$ cat src/rtl/oam_sprite_evaluator.sv
// OAM sprite evaluator: scans all 64 OAM entries for one scanline and
// copies the first MAX_SPRITES entries whose rows cover that line into the
// secondary sprite buffer, reporting count, overflow and sprite-0 hit.
module oam_sprite_evaluator #(
    parameter int MAX_SPRITES = 8,
    parameter int SLOT_W      = 3
) (
    input  logic              clk,
    input  logic              reset,
    input  logic              start,
    input  logic [7:0]        scanline,
    input  logic              sprite_size_16,
    output logic [5:0]        oam_read_addr,
    input  logic [31:0]       oam_read_data,
    output logic              sec_write_enable,
    output logic [SLOT_W-1:0] sec_write_addr,
    output logic [31:0]       sec_write_data,
    output logic [3:0]        sec_row,
    output logic              busy,
    output logic              done,
    output logic [SLOT_W:0]   sprite_count,
    output logic              overflow,
    output logic              sprite0_on_line
);

    typedef enum logic [1:0] {IDLE, SCAN, DRAIN} state_t;

    localparam logic [SLOT_W:0] COUNT_MAX = MAX_SPRITES[SLOT_W:0];
    localparam logic [SLOT_W:0] COUNT_ONE = (SLOT_W+1)'(1);

    state_t            state_reg;
    state_t            state_next;
    logic [5:0]        idx_reg;
    logic [7:0]        line_reg;
    logic              size16_reg;
    logic              data_valid_reg;
    logic [5:0]        data_idx_reg;
    logic [SLOT_W:0]   count_reg;
    logic              overflow_reg;
    logic              sprite0_reg;
    logic              done_reg;
    logic              we_reg;
    logic [SLOT_W-1:0] waddr_reg;
    logic [31:0]       wdata_reg;
    logic [3:0]        row_reg;

    logic              start_accept;
    logic [8:0]        diff;
    logic              match;
    logic              room;

    // Start is only honoured when no evaluation is running.
    assign start_accept = (state_reg == IDLE) && start;

    // Row offset of the current entry; a borrow (diff[8]) means the sprite
    // starts below this line, so there is no wrap-around from Y near 255.
    assign diff  = {1'b0, line_reg} - {1'b0, oam_read_data[7:0]};
    assign match = data_valid_reg && !diff[8]
                   && (diff[7:0] < (size16_reg ? 8'd16 : 8'd8));
    assign room  = count_reg < COUNT_MAX;

    // State register.
    always_ff @(posedge clk) begin
        if (reset) begin
            state_reg <= IDLE;
        end else begin
            state_reg <= state_next;
        end
    end

    // Next-state logic: 64 scan cycles then 2 drain cycles for the read
    // latency and the registered write of the last entry.
    always_comb begin
        state_next = state_reg;
        case (state_reg)
            IDLE:    if (start) state_next = SCAN;
            SCAN:    if (idx_reg == 6'd63) state_next = DRAIN;
            DRAIN:   if (idx_reg == 6'd1) state_next = IDLE;
            default: state_next = IDLE;
        endcase
    end

    // FSM outputs derived from the current state.
    always_comb begin
        busy          = (state_reg != IDLE);
        oam_read_addr = (state_reg == SCAN) ? idx_reg : 6'd0;
    end

    // Per-state cycle index, read-data pipeline tag and done pulse.
    always_ff @(posedge clk) begin
        if (reset) begin
            idx_reg        <= 6'd0;
            data_valid_reg <= 1'b0;
            data_idx_reg   <= 6'd0;
            done_reg       <= 1'b0;
        end else begin
            if (state_reg == IDLE || state_next != state_reg) begin
                idx_reg <= 6'd0;
            end else begin
                idx_reg <= idx_reg + 6'd1;
            end
            data_valid_reg <= (state_reg == SCAN);
            data_idx_reg   <= idx_reg;
            done_reg       <= (state_reg == DRAIN) && (state_next == IDLE);
        end
    end

    // Line parameters captured with an accepted start.
    always_ff @(posedge clk) begin
        if (reset) begin
            line_reg   <= 8'd0;
            size16_reg <= 1'b0;
        end else if (start_accept) begin
            line_reg   <= scanline;
            size16_reg <= sprite_size_16;
        end
    end

    // Match bookkeeping: stored count, sticky overflow and sprite-0 hit.
    always_ff @(posedge clk) begin
        if (reset) begin
            count_reg    <= '0;
            overflow_reg <= 1'b0;
            sprite0_reg  <= 1'b0;
        end else if (start_accept) begin
            count_reg    <= '0;
            overflow_reg <= 1'b0;
            sprite0_reg  <= 1'b0;
        end else if (match) begin
            if (room) begin
                count_reg <= count_reg + COUNT_ONE;
            end else begin
                overflow_reg <= 1'b1;
            end
            if (data_idx_reg == 6'd0) begin
                sprite0_reg <= 1'b1;
            end
        end
    end

    // Registered secondary-buffer write; all fields zero when not writing.
    always_ff @(posedge clk) begin
        if (reset) begin
            we_reg    <= 1'b0;
            waddr_reg <= '0;
            wdata_reg <= 32'd0;
            row_reg   <= 4'd0;
        end else if (match && room) begin
            we_reg    <= 1'b1;
            waddr_reg <= count_reg[SLOT_W-1:0];
            wdata_reg <= oam_read_data;
            row_reg   <= diff[3:0];
        end else begin
            we_reg    <= 1'b0;
            waddr_reg <= '0;
            wdata_reg <= 32'd0;
            row_reg   <= 4'd0;
        end
    end

    assign sec_write_enable = we_reg;
    assign sec_write_addr   = waddr_reg;
    assign sec_write_data   = wdata_reg;
    assign sec_row          = row_reg;
    assign done             = done_reg;
    assign sprite_count     = count_reg;
    assign overflow         = overflow_reg;
    assign sprite0_on_line  = sprite0_reg;

endmodule

$ cat config.mk
export PLATFORM = asap7
export DESIGN_NAME = oam_sprite_evaluator
export DESIGN_NICKNAME = d
export VERILOG_FILES = /design/src/rtl/oam_sprite_evaluator.sv
export SDC_FILE = /design/constraint.sdc
export NUM_CORES = 1
export LEC_CHECK = 0
export BUFFER_PORTS_ARGS = -buffer_cell BUFx4_ASAP7_75t_R
export CAP_MARGIN = 20
export CELL_PAD_IN_SITES_DETAIL_PLACEMENT = 1
export CELL_PAD_IN_SITES_GLOBAL_PLACEMENT = 2
export CORE_UTILIZATION = 36
export CORNER = TC
export CTS_BUF_LIST = BUFx2_ASAP7_75t_R
export DETAILED_ROUTE_END_ITERATION = 8
export GPL_TIMING_DRIVEN = 0
export PLACE_DENSITY_LB_ADDON = 0.05
export SETUP_SLACK_MARGIN = 2.0
export SYNTH_ARGS = -nofsm -noshare
export SYNTH_HDL_FRONTEND = slang
export SYNTH_SLANG_ARGS = --single-unit
$ cat constraint.sdc
# times in ps, capacitances in fF
create_clock -name clk -period 650 [get_ports clk]
set_input_delay 97.5 -clock clk [delete_from_list [all_inputs] [get_ports clk]]
set_output_delay 97.5 -clock clk [all_outputs]
set_load 0.5 [all_outputs]
==> results of run 1 <==
-- cells by family (layout without fill, tap and decap cells) --
logic type	Yosys count	in the layout	share of synthesized area
DFF	71	71	0.492
xor gates and xnor gates	11	11	0.0422
AOI/OAI and AO/OA	40	40	0.119
adders and majority gates	5	5	0.0173
and+or+nand+nor	111	111	0.238
buffers and inverters	75	185	0.0914
-- power groups by stage --
stage / clock network, mW / logic [mW] / registers (mW)
6_report: 0.0617 / 0.0347 / 0.133
2_1_floorplan: 0 / 0.0242 / 0.139
3_5_place_dp: 0 / 0.0348 / 0.139
5_1_grt: 0.0666 / 0.0364 / 0.133
3_3_place_gp: 0 / 0.0346 / 0.139
4_1_cts: 0.0629 / 0.0350 / 0.133
-- path summary, 6_finish.rpt --
check                    startpoint                  to  slack, ps
setup / recovery        line_reg[0]     sprite_count[1]        239
hold / removal    oam_read_data[11]  sec_write_data[11]         52
setup reg to reg        line_reg[0]     sprite_count[1]        239
hold reg to reg            overflow            overflow         54
-- per-layer routing --
metal,global-route usage,vias to the layer above
M6,0,0
M3,0.115,136
M5,0.0283,0
M4,0.0289,55
M1,-,1216
M7,0,-
M2,0.149,1464
-- layout by cell type (no fill, tap or decap), types with 5 or more instances in the layout --
cell type,count
AND2x2,8
AND3x1,45
AND4x1,5
AO21x1,5
AOI21x1,6
BUFx2,26
BUFx4,95
DFFHQNx1,71
INVx1,58
NAND2x1,17
NOR2x1,16
OA211x2,12
OR2x2,8
OR3x1,6
XNOR2x2,6
-- area by class of cell --
| class | count | share of cell area |
|---|---|---|
| repair buffers | 95 | 0.176 |
| multi-input cells | 167 | 0.319 |
| flip-flops and latches | 71 | 0.375 |
| well taps | 78 | 0.0412 |
| inverters | 58 | 0.0460 |
| clock inverters | 5 | 0.00582 |
| plain buffers | 17 | 0.0238 |
| clock buffers | 10 | 0.0132 |
==> flow_metrics.tcl, run 1 <==
set metrics [dict create \
    worst_hold_path_type "in -> reg" \
    synth.area.top_cells "DFFHQNx1 (49%), AND3x1 (9.3%), INVx1 (6.0%)" \
    fin_area_um2 55.1 \
    clkPwrFrac 0.269 \
    synth_top_cell_area_share 0.492 \
    cellPowerDensity_nw_per_um2 4160 \
    p_sw_uw 62.1 \
    p_int_uw 167 \
    pwr-share-seq 0.580 \
    cp-start-kind "flip-flop" \
    post_dp_cell_area_um2 54.1 \
    row_count 39 \
    multi_input_area_um2 17.6 \
    tightest_slew_ps 74.0 \
    cts.sinks 71 \
    cts_tree "done" \
    reg2regPathDepth 10 \
    post-place-ws_ps 196 \
    worstPathRequired_ps 699 \
    worstSetupPathDepth 10 \
    antenna_cells 0 \
    dieArea_um2 164 \
    syn_area_um2 42.1 \
    path_clk_slew_ps 34 \
    postSynthAreaPerCell_um2 0.135 \
    io_buffer_count 95 \
    grt_use_total 0.0648 \
    crit_arrival_ps 460 \
    max_cap_violations 0 \
    max_freq_ghz 2.43 \
    dp_hpwl_um 673 \
    slew_headroom 0.769 \
    cts_setup_buffers 0 \
    grt_pass1_wl_um 1340 \
    seq_area_frac_synth 0.492 \
    setup_tns_ps 0 \
    leakage_nw 53.6 \
    cp-end-kind "flip-flop" \
    cts_hold_buf 0 \
    cp_max_fo 10 \
    drc 0 \
    start_util 0.372 \
    wl_m2_um 358 \
    first_pass_iters 3 \
    grt-ovfl-total 0 \
    cts_resized 0 \
    core_area_um2 113 \
    setup_viol 0 \
    crit_family "simple AND/OR/NAND/NOR gates" \
    cts-root-to-sink-buffers 2 \
    clock_latency_ps 64 \
    syn_inst 313 \
    io_pins 98 \
    ys_types 32 \
    dp.cells 486 \
    synth_warnings 1 \
    hold_viol 0 \
    seqCellArea_um2 20.7 \
    numCtsBuffers 9 \
    die_y_um 12.8 \
    slew_viol_final 0 \
    gp_congestion 0.516 \
    htreeDepth 3 \
    grt_max_degree 12 \
    dieWidth_um 12.8 \
    wl_per_cell_um 1.70 \
    holdPathStages 2 \
    fin_nets 464 \
    drtIter0Drc 44 \
    ys.flop_type "DFFHQNx1" \
    slowest_stage "DFFHQNx1" \
    hold_ws_ps 51.5 \
    wirelength_um 851 \
    synth_most_common_cell "DFFHQNx1" \
    slowest_delay_ps 72 \
    drive_above_1_share 0.421 \
    comb_power_share 0.151 \
    syn_nets 358 \
    period_needed_ps 411 \
    peakVddDrop_uv 1600 \
    p_total_uw 230 \
    path_cells "NAND2x1, FAx1, MAJx2, MAJx2, XNOR2x2, OA211x2, AND4x2, BUFx6f, AO21x1, AND4x2" \
    via_per_inst 5.73 \
    fin_ws_ps 239 \
    yosys.area.top_type "DFFHQNx1" \
    ant_nets 0 \
    rsz0062_at_grt "no" \
    clock-root-buffer "BUFx2" \
    fin_crit_sh 0.633 \
    status "finished clean" \
    synthTopCellsByCount "DFFHQNx1 (71), INVx1 (58), AND3x1 (45)" \
    synthArstFlopShare 0 \
    fin_cells 501 \
    num_vias 2871 \
    utilization 0.487 \
    nFillCells 791 \
    synth-seq-cells 71 \
    dr.max_layer_used "M5" \
    path_buf_inv 1 \
    largest_reg_flops 32 \
    swShare 0.270 \
    wl_m3_um 367 \
    clock_skew_ps 6.58 \
    wl_m4_um 86 \
    crit_type "reg -> reg" \
    grt_pass1_vias 2884 \
    area_growth_pct 30.9 \
]
No activity file was read; power rests on OpenSTA's default activity.
==> run 2: changes to the inputs <==
CORE_UTILIZATION = 31   (was 36)
clock period = 340 ps   (was 650 ps; I/O delays follow)
==> run 2 against run 1 <==
  * The run now ends with negative setup slack unresolved
  * Utilization shrank 4.1 points
  * Via count grew 7.2%
  * Critical path depth is the same
  * Cell count grew 9.4%
  * Fmax grew 9.0%
  * Non-clock buffer count grew 40
  * Sequential power grew 91%
  * First-iteration DRC count grew 11%
  * Power grew 98%
  * Register-to-register slack lost 280 ps
==> flow_metrics.tcl, run 2 (synthesized netlist as in run 1, its figures left out) <==
set metrics [dict create \
    start_util 0.320 \
    r2r-start "line_reg[0]" \
    core_area_um2 132 \
    cp-startpoint "line_reg[0]" \
    slew_viol_final 0 \
    worst_hold_path_type "in -> reg" \
    grt_pass1_vias 2898 \
    dieArea_um2 186 \
    via_per_inst 5.62 \
    grt_max_degree 12 \
    post-place-ws_ps -68.0 \
    wirelength_um 928 \
    row_count 42 \
    numCtsBuffers 9 \
    num_vias 3079 \
    wl_per_cell_um 1.69 \
    crit_type "reg -> reg" \
    cts-root-to-sink-buffers 2 \
    cp-end-kind "flip-flop" \
    io_buffer_count 95 \
    area_growth_pct 39.6 \
    antenna_cells 0 \
    r2r_end "sprite_count[1]" \
    first_pass_iters 3 \
    io_pins 98 \
    path_buf_inv 1 \
    violations "negative setup slack" \
    setup_viol 45 \
    drive_above_1_share 0.476 \
    grt_use_total 0.0625 \
    slowest_delay_ps 66 \
    cts.sinks 71 \
    grt_pass1_wl_um 1430 \
    cp-start-kind "flip-flop" \
    largest_reg_flops 32 \
    fin_ws_ps -37.3 \
    setup_tns_ps -1190 \
    die_y_um 13.7 \
    slowest_stage "DFFHQNx1" \
    path_cells "NAND2x1, FAx1, MAJx2, OA221x2, OR3x1, OAI21x1, AND4x2, BUFx6f, AO21x1, AND4x2" \
    worstSetupPathDepth 10 \
    path_clk_slew_ps 35 \
    grt-ovfl-total 0 \
    r2r_slack_ps -37 \
    hold_ws_ps 7.68 \
    worstPathRequired_ps 390 \
    ant_nets 0 \
    cellPowerDensity_nw_per_um2 7730 \
    drc 0 \
    htreeDepth 3 \
    cts_tree "done" \
    crit_family "simple AND/OR/NAND/NOR gates" \
    period_needed_ps 377 \
    status "finished, violations left" \
    dieWidth_um 13.7 \
    max_freq_ghz 2.65 \
    fin_crit_sh 1.11 \
    fin_nets 504 \
    tightest_slew_ps 75.3 \
    clock_latency_ps 64 \
    dp_hpwl_um 690 \
    most-common-layout-cells "BUFx4 (95), DFFHQNx1 (71), INVx1 (58)" \
    gp_congestion 0.519 \
    hold_viol 0 \
    worst_path_most_repeated_cell "AND4x2" \
    clock_skew_ps 6.28 \
    peakVddDrop_uv 1810 \
    min_from "reset" \
    nFillCells 883 \
    max_cap_violations 0 \
    cp_max_fo 7 \
    clock-root-buffer "BUFx2" \
    leakage_nw 58.6 \
    drtIter0Drc 49 \
    reg2regPathDepth 10 \
    slew_headroom 0.765 \
    rsz0062_at_grt "yes" \
    crit_path_end "sprite_count[1]" \
    utilization 0.447 \
    crit_arrival_ps 427 \
    final_common_cell "BUFx4" \
]
[run 2: changes by cell type in the layout (fill, tap and decap cells not counted)]
cell,previous run,this run
BUFx2,26,50
BUFx3,0,15
BUFx6f,1,3
NAND2x1,17,15
NAND2x2,0,2
[run 2: where the power goes]
group	internal, mW	switching (mW)
sequential	0.250	0.00436
clock	0.0366	0.0871
combinational	0.0434	0.0330
[run 2: repair_timing]
item,CTS,global route
setup endpoints to repair,46,46
hold endpoints to repair,0,24
gates resized for setup,6,4
hold buffers,0,24
cloned,1,1
setup buffers,12,3
pin swaps,6,3
[run 2: worst min-delay path by stage]
stage | to | cells past startpoint | slack (ps)
final | state_reg[1] | 2 | 8
after global routing | sec_write_data[0] | 2 | 0.4
after CTS | sec_write_data[22] | 2 | 0.7
after global placement | overflow | 1 | 54
after detailed placement | overflow | 1 | 55
after floorplan | overflow | 1 | 52
[run 2: final cells by class]
class                      count  area (um2)  share of cell area
clock buffer                  11       0.802              0.0136
timing repair buffer         135        12.8               0.218
tap                           84        2.45              0.0417
clock inverter                 5       0.321             0.00546
inverter                      58        2.54              0.0432
multi-input combinational    167        17.7               0.301
sequential                    71        20.7               0.352
buffer                        17        1.46              0.0248
[run 2: stage by stage]
step	instance area [um2]	std cells	total power, mW
floorplan	42.1	313	0.311
global placement	54.3	492	0.332
detailed placement	54.3	492	0.333
CTS	56.8	521	0.453
global route	58.8	548	0.470
finish	58.8	548	0.454
[run 2: metal layers]
layer	wire length [um]	track usage	vias up	part of all wire
M5	40	0.0282	0	0.043
M1	-	-	1296	-
M6	0	0	0	0
M2	418	0.148	1583	0.45
M7	0	0	-	0
M3	381	0.105	148	0.41
M4	88	0.0285	52	0.095
==> run 3: changes to the inputs <==
ABC_AREA = 1   (was unset)
==> run 3 against run 2 <==
  * The run still ends with negative setup slack unresolved
  * Sequential share of layout area decreased by 2.3 points
  * Count of clock-buffer cells in the layout decreased by 1
  * Global-route usage increased by 0.13 points
  * Die area increased by 4.8%
  * Largest power group unchanged
  * Critical path depth increased by 1
  * Sequential cell count unchanged
  * Fmax increased by 11%
  * Clock skew increased by 0.16 ps
  * Area after synthesis increased by 5.6%
  * Power increased by 4.0%
  * Register-to-register slack improved by 37 ps
==> flow_metrics.tcl, run 3 <==
set metrics [dict create \
    status "finished, violations left" \
    violations "negative setup slack" \
    leakage_nw 62.9 \
    worst_hold_path_type "in -> reg" \
    grt_pass1_vias 3293 \
    io_buffer_count 96 \
    wl_per_cell_um 1.58 \
    synth.area.top_cells "DFFHQNx1 (47%), AND3x1 (8.7%), INVx1 (7.2%)" \
    path_cells "XNOR2x2, OR2x2, OAI21x1, XOR2x1, NAND2x1, NOR2x1, NAND2x2, NOR2x2, BUFx6f, BUFx6f, AND3x1" \
    synth_top_cell_area_share 0.465 \
    dp_hpwl_um 723 \
    peakVddDrop_uv 1630 \
    clock_skew_ps 6.44 \
    area_growth_pct 41.3 \
    wl_m2_um 423 \
    wl_m3_um 399 \
    final_common_cell "BUFx4" \
    via_per_inst 5.30 \
    most-common-layout-cells "BUFx4 (96), DFFHQNx1 (71), INVx1 (70)" \
    worstPathRequired_ps 392 \
    numCtsBuffers 9 \
    row_count 44 \
    gp_congestion 0.504 \
    first_pass_iters 3 \
    yosys.area.top_type "DFFHQNx1" \
    syn_inst 342 \
    hold_ws_ps 9.17 \
    antenna_cells 0 \
    crit_type "reg -> reg" \
    cts.sinks 71 \
    syn_nets 387 \
    fin_area_um2 62.9 \
    num_vias 3162 \
    crit_arrival_ps 393 \
    io_pins 98 \
    synth-seq-cells 71 \
    tightest_slew_ps 74.1 \
    period_needed_ps 340 \
    slew_headroom 0.768 \
    max_freq_ghz 2.94 \
    synth_most_common_cell "INVx1" \
    start_util 0.314 \
    setup_viol 4 \
    dieWidth_um 14.0 \
    cts-root-to-sink-buffers 2 \
    largest_reg_flops 32 \
    postSynthAreaPerCell_um2 0.130 \
    wirelength_um 945 \
    cts_tree "done" \
    slowest_stage "DFFHQNx1" \
    grt_max_degree 13 \
    cp-end-kind "flip-flop" \
    post_dp_cell_area_um2 56.8 \
    ys.flop_type "DFFHQNx1" \
    ys_types 28 \
    seq_area_frac_synth 0.465 \
    utilization 0.443 \
    fin_nets 549 \
    path_clk_slew_ps 36 \
    synthTopCellsByCount "INVx1 (73), DFFHQNx1 (71), AND3x1 (44)" \
    core_area_um2 142 \
    clock_latency_ps 67 \
    rsz0062_at_grt "yes" \
    htreeDepth 3 \
    crit_family "simple AND/OR/NAND/NOR gates" \
    hold_viol 0 \
    post-place-ws_ps -38.6 \
    fin_ws_ps -0.358 \
    syn_area_um2 44.5 \
    cp_max_fo 7 \
    synthArstFlopShare 0 \
    fin_crit_sh 1.00 \
    die_y_um 14.0 \
    p_total_uw 473 \
    drive_above_1_share 0.446 \
    grt_use_total 0.0638 \
    grt-ovfl-total 0 \
    ant_nets 0 \
    drtIter0Drc 44 \
    clock-root-buffer "BUFx2" \
    synth_warnings 1 \
    grt_pass1_wl_um 1530 \
    dieArea_um2 195 \
    wl_m4_um 64 \
    nFillCells 931 \
    cp-start-kind "flip-flop" \
    slowest_delay_ps 71 \
    slew_viol_final 0 \
    worst_path_most_repeated_cell "BUFx6f" \
    cellPowerDensity_nw_per_um2 7520 \
    max_cap_violations 0 \
    drc 0 \
    path_buf_inv 2 \
]
[run 3: final timing paths]
check	slack [ps]	to	depth (start not counted)	from
hold reg to reg	52	sec_write_addr[2]	1	sprite_count[2]
setup / recovery	-0.4	sec_write_data[10]	11	line_reg[2]
setup reg to reg	-0.4	sec_write_data[10]	11	line_reg[2]
hold / removal	9	line_reg[1]	2	scanline[1]
[run 3: what timing repair did]
action                     in CTS  in global routing
pin swaps                      13                  7
setup buffers                  21                  2
hold endpoints to repair       26                  3
setup endpoints to repair      39                 39
hold buffers                   25                  3
gates cloned                    4                  0
resized for setup              11                  2
[run 3: kinds of logic (layout without fill, tap and decap cells)]
logic type               count (synthesis)  after routing  synth area share
AND/OR/NAND/NOR                        129            130             0.278
AO/OA/AOI/OAI                           39             39            0.0980
buffers and inverters                   86            252            0.0983
flip-flops                              71             71             0.465
XOR/XNOR                                13             13            0.0472
adder cells (fa/ha/maj)                  4              4            0.0134
[run 3: worst register-to-register path, stage delays in order, from the launching register on]
cell	delay, ps
DFFHQNx1	71
XNOR2x2	46
OR2x2	26
OAI21x1	21
XOR2x1	31
NAND2x1	13
NOR2x1	16
NAND2x2	13
NOR2x2	15
BUFx6f	25
BUFx6f	25
AND3x1	25
[run 3: metrics by stage]
stage                     TNS (ps)  std cells
final                        -1.03        597
after global routing          -339        597
after CTS                    -6.87        592
after detailed placement     -1318        526
after global placement       -1309        526
after floorplan                  0        342
[run 3: per-layer routing]
metal / vias to the layer above / global-route usage / part of all wire
M4: 60 / 0.0247 / 0.068
M5: 0 / 0.0335 / 0.060
M3: 141 / 0.113 / 0.42
M7: - / 0 / 0
M2: 1587 / 0.143 / 0.45
M6: 0 / 0 / 0
M1: 1374 / - / -
[run 3: area by class of cell]
cell class                      instances  area (um2)  area share
Multi-Input combinational cell        186        19.7       0.313
Inverter                               75        3.35      0.0533
Timing Repair Buffer                  150        14.3       0.228
Tap cell                               88        2.57      0.0408
Clock inverter                          6       0.437     0.00696
Clock buffer                           10       0.729      0.0116
Sequential cell                        71        20.7       0.329
Buffer                                 11        1.06      0.0169
[run 3: report_power, final]
part | internal [mW] | switching, mW | leakage, nW
Clock | 0.0361 | 0.0903 | 1.14
Sequential | 0.250 | 0.00360 | 15.6
Combinational | 0.0498 | 0.0431 | 46.2
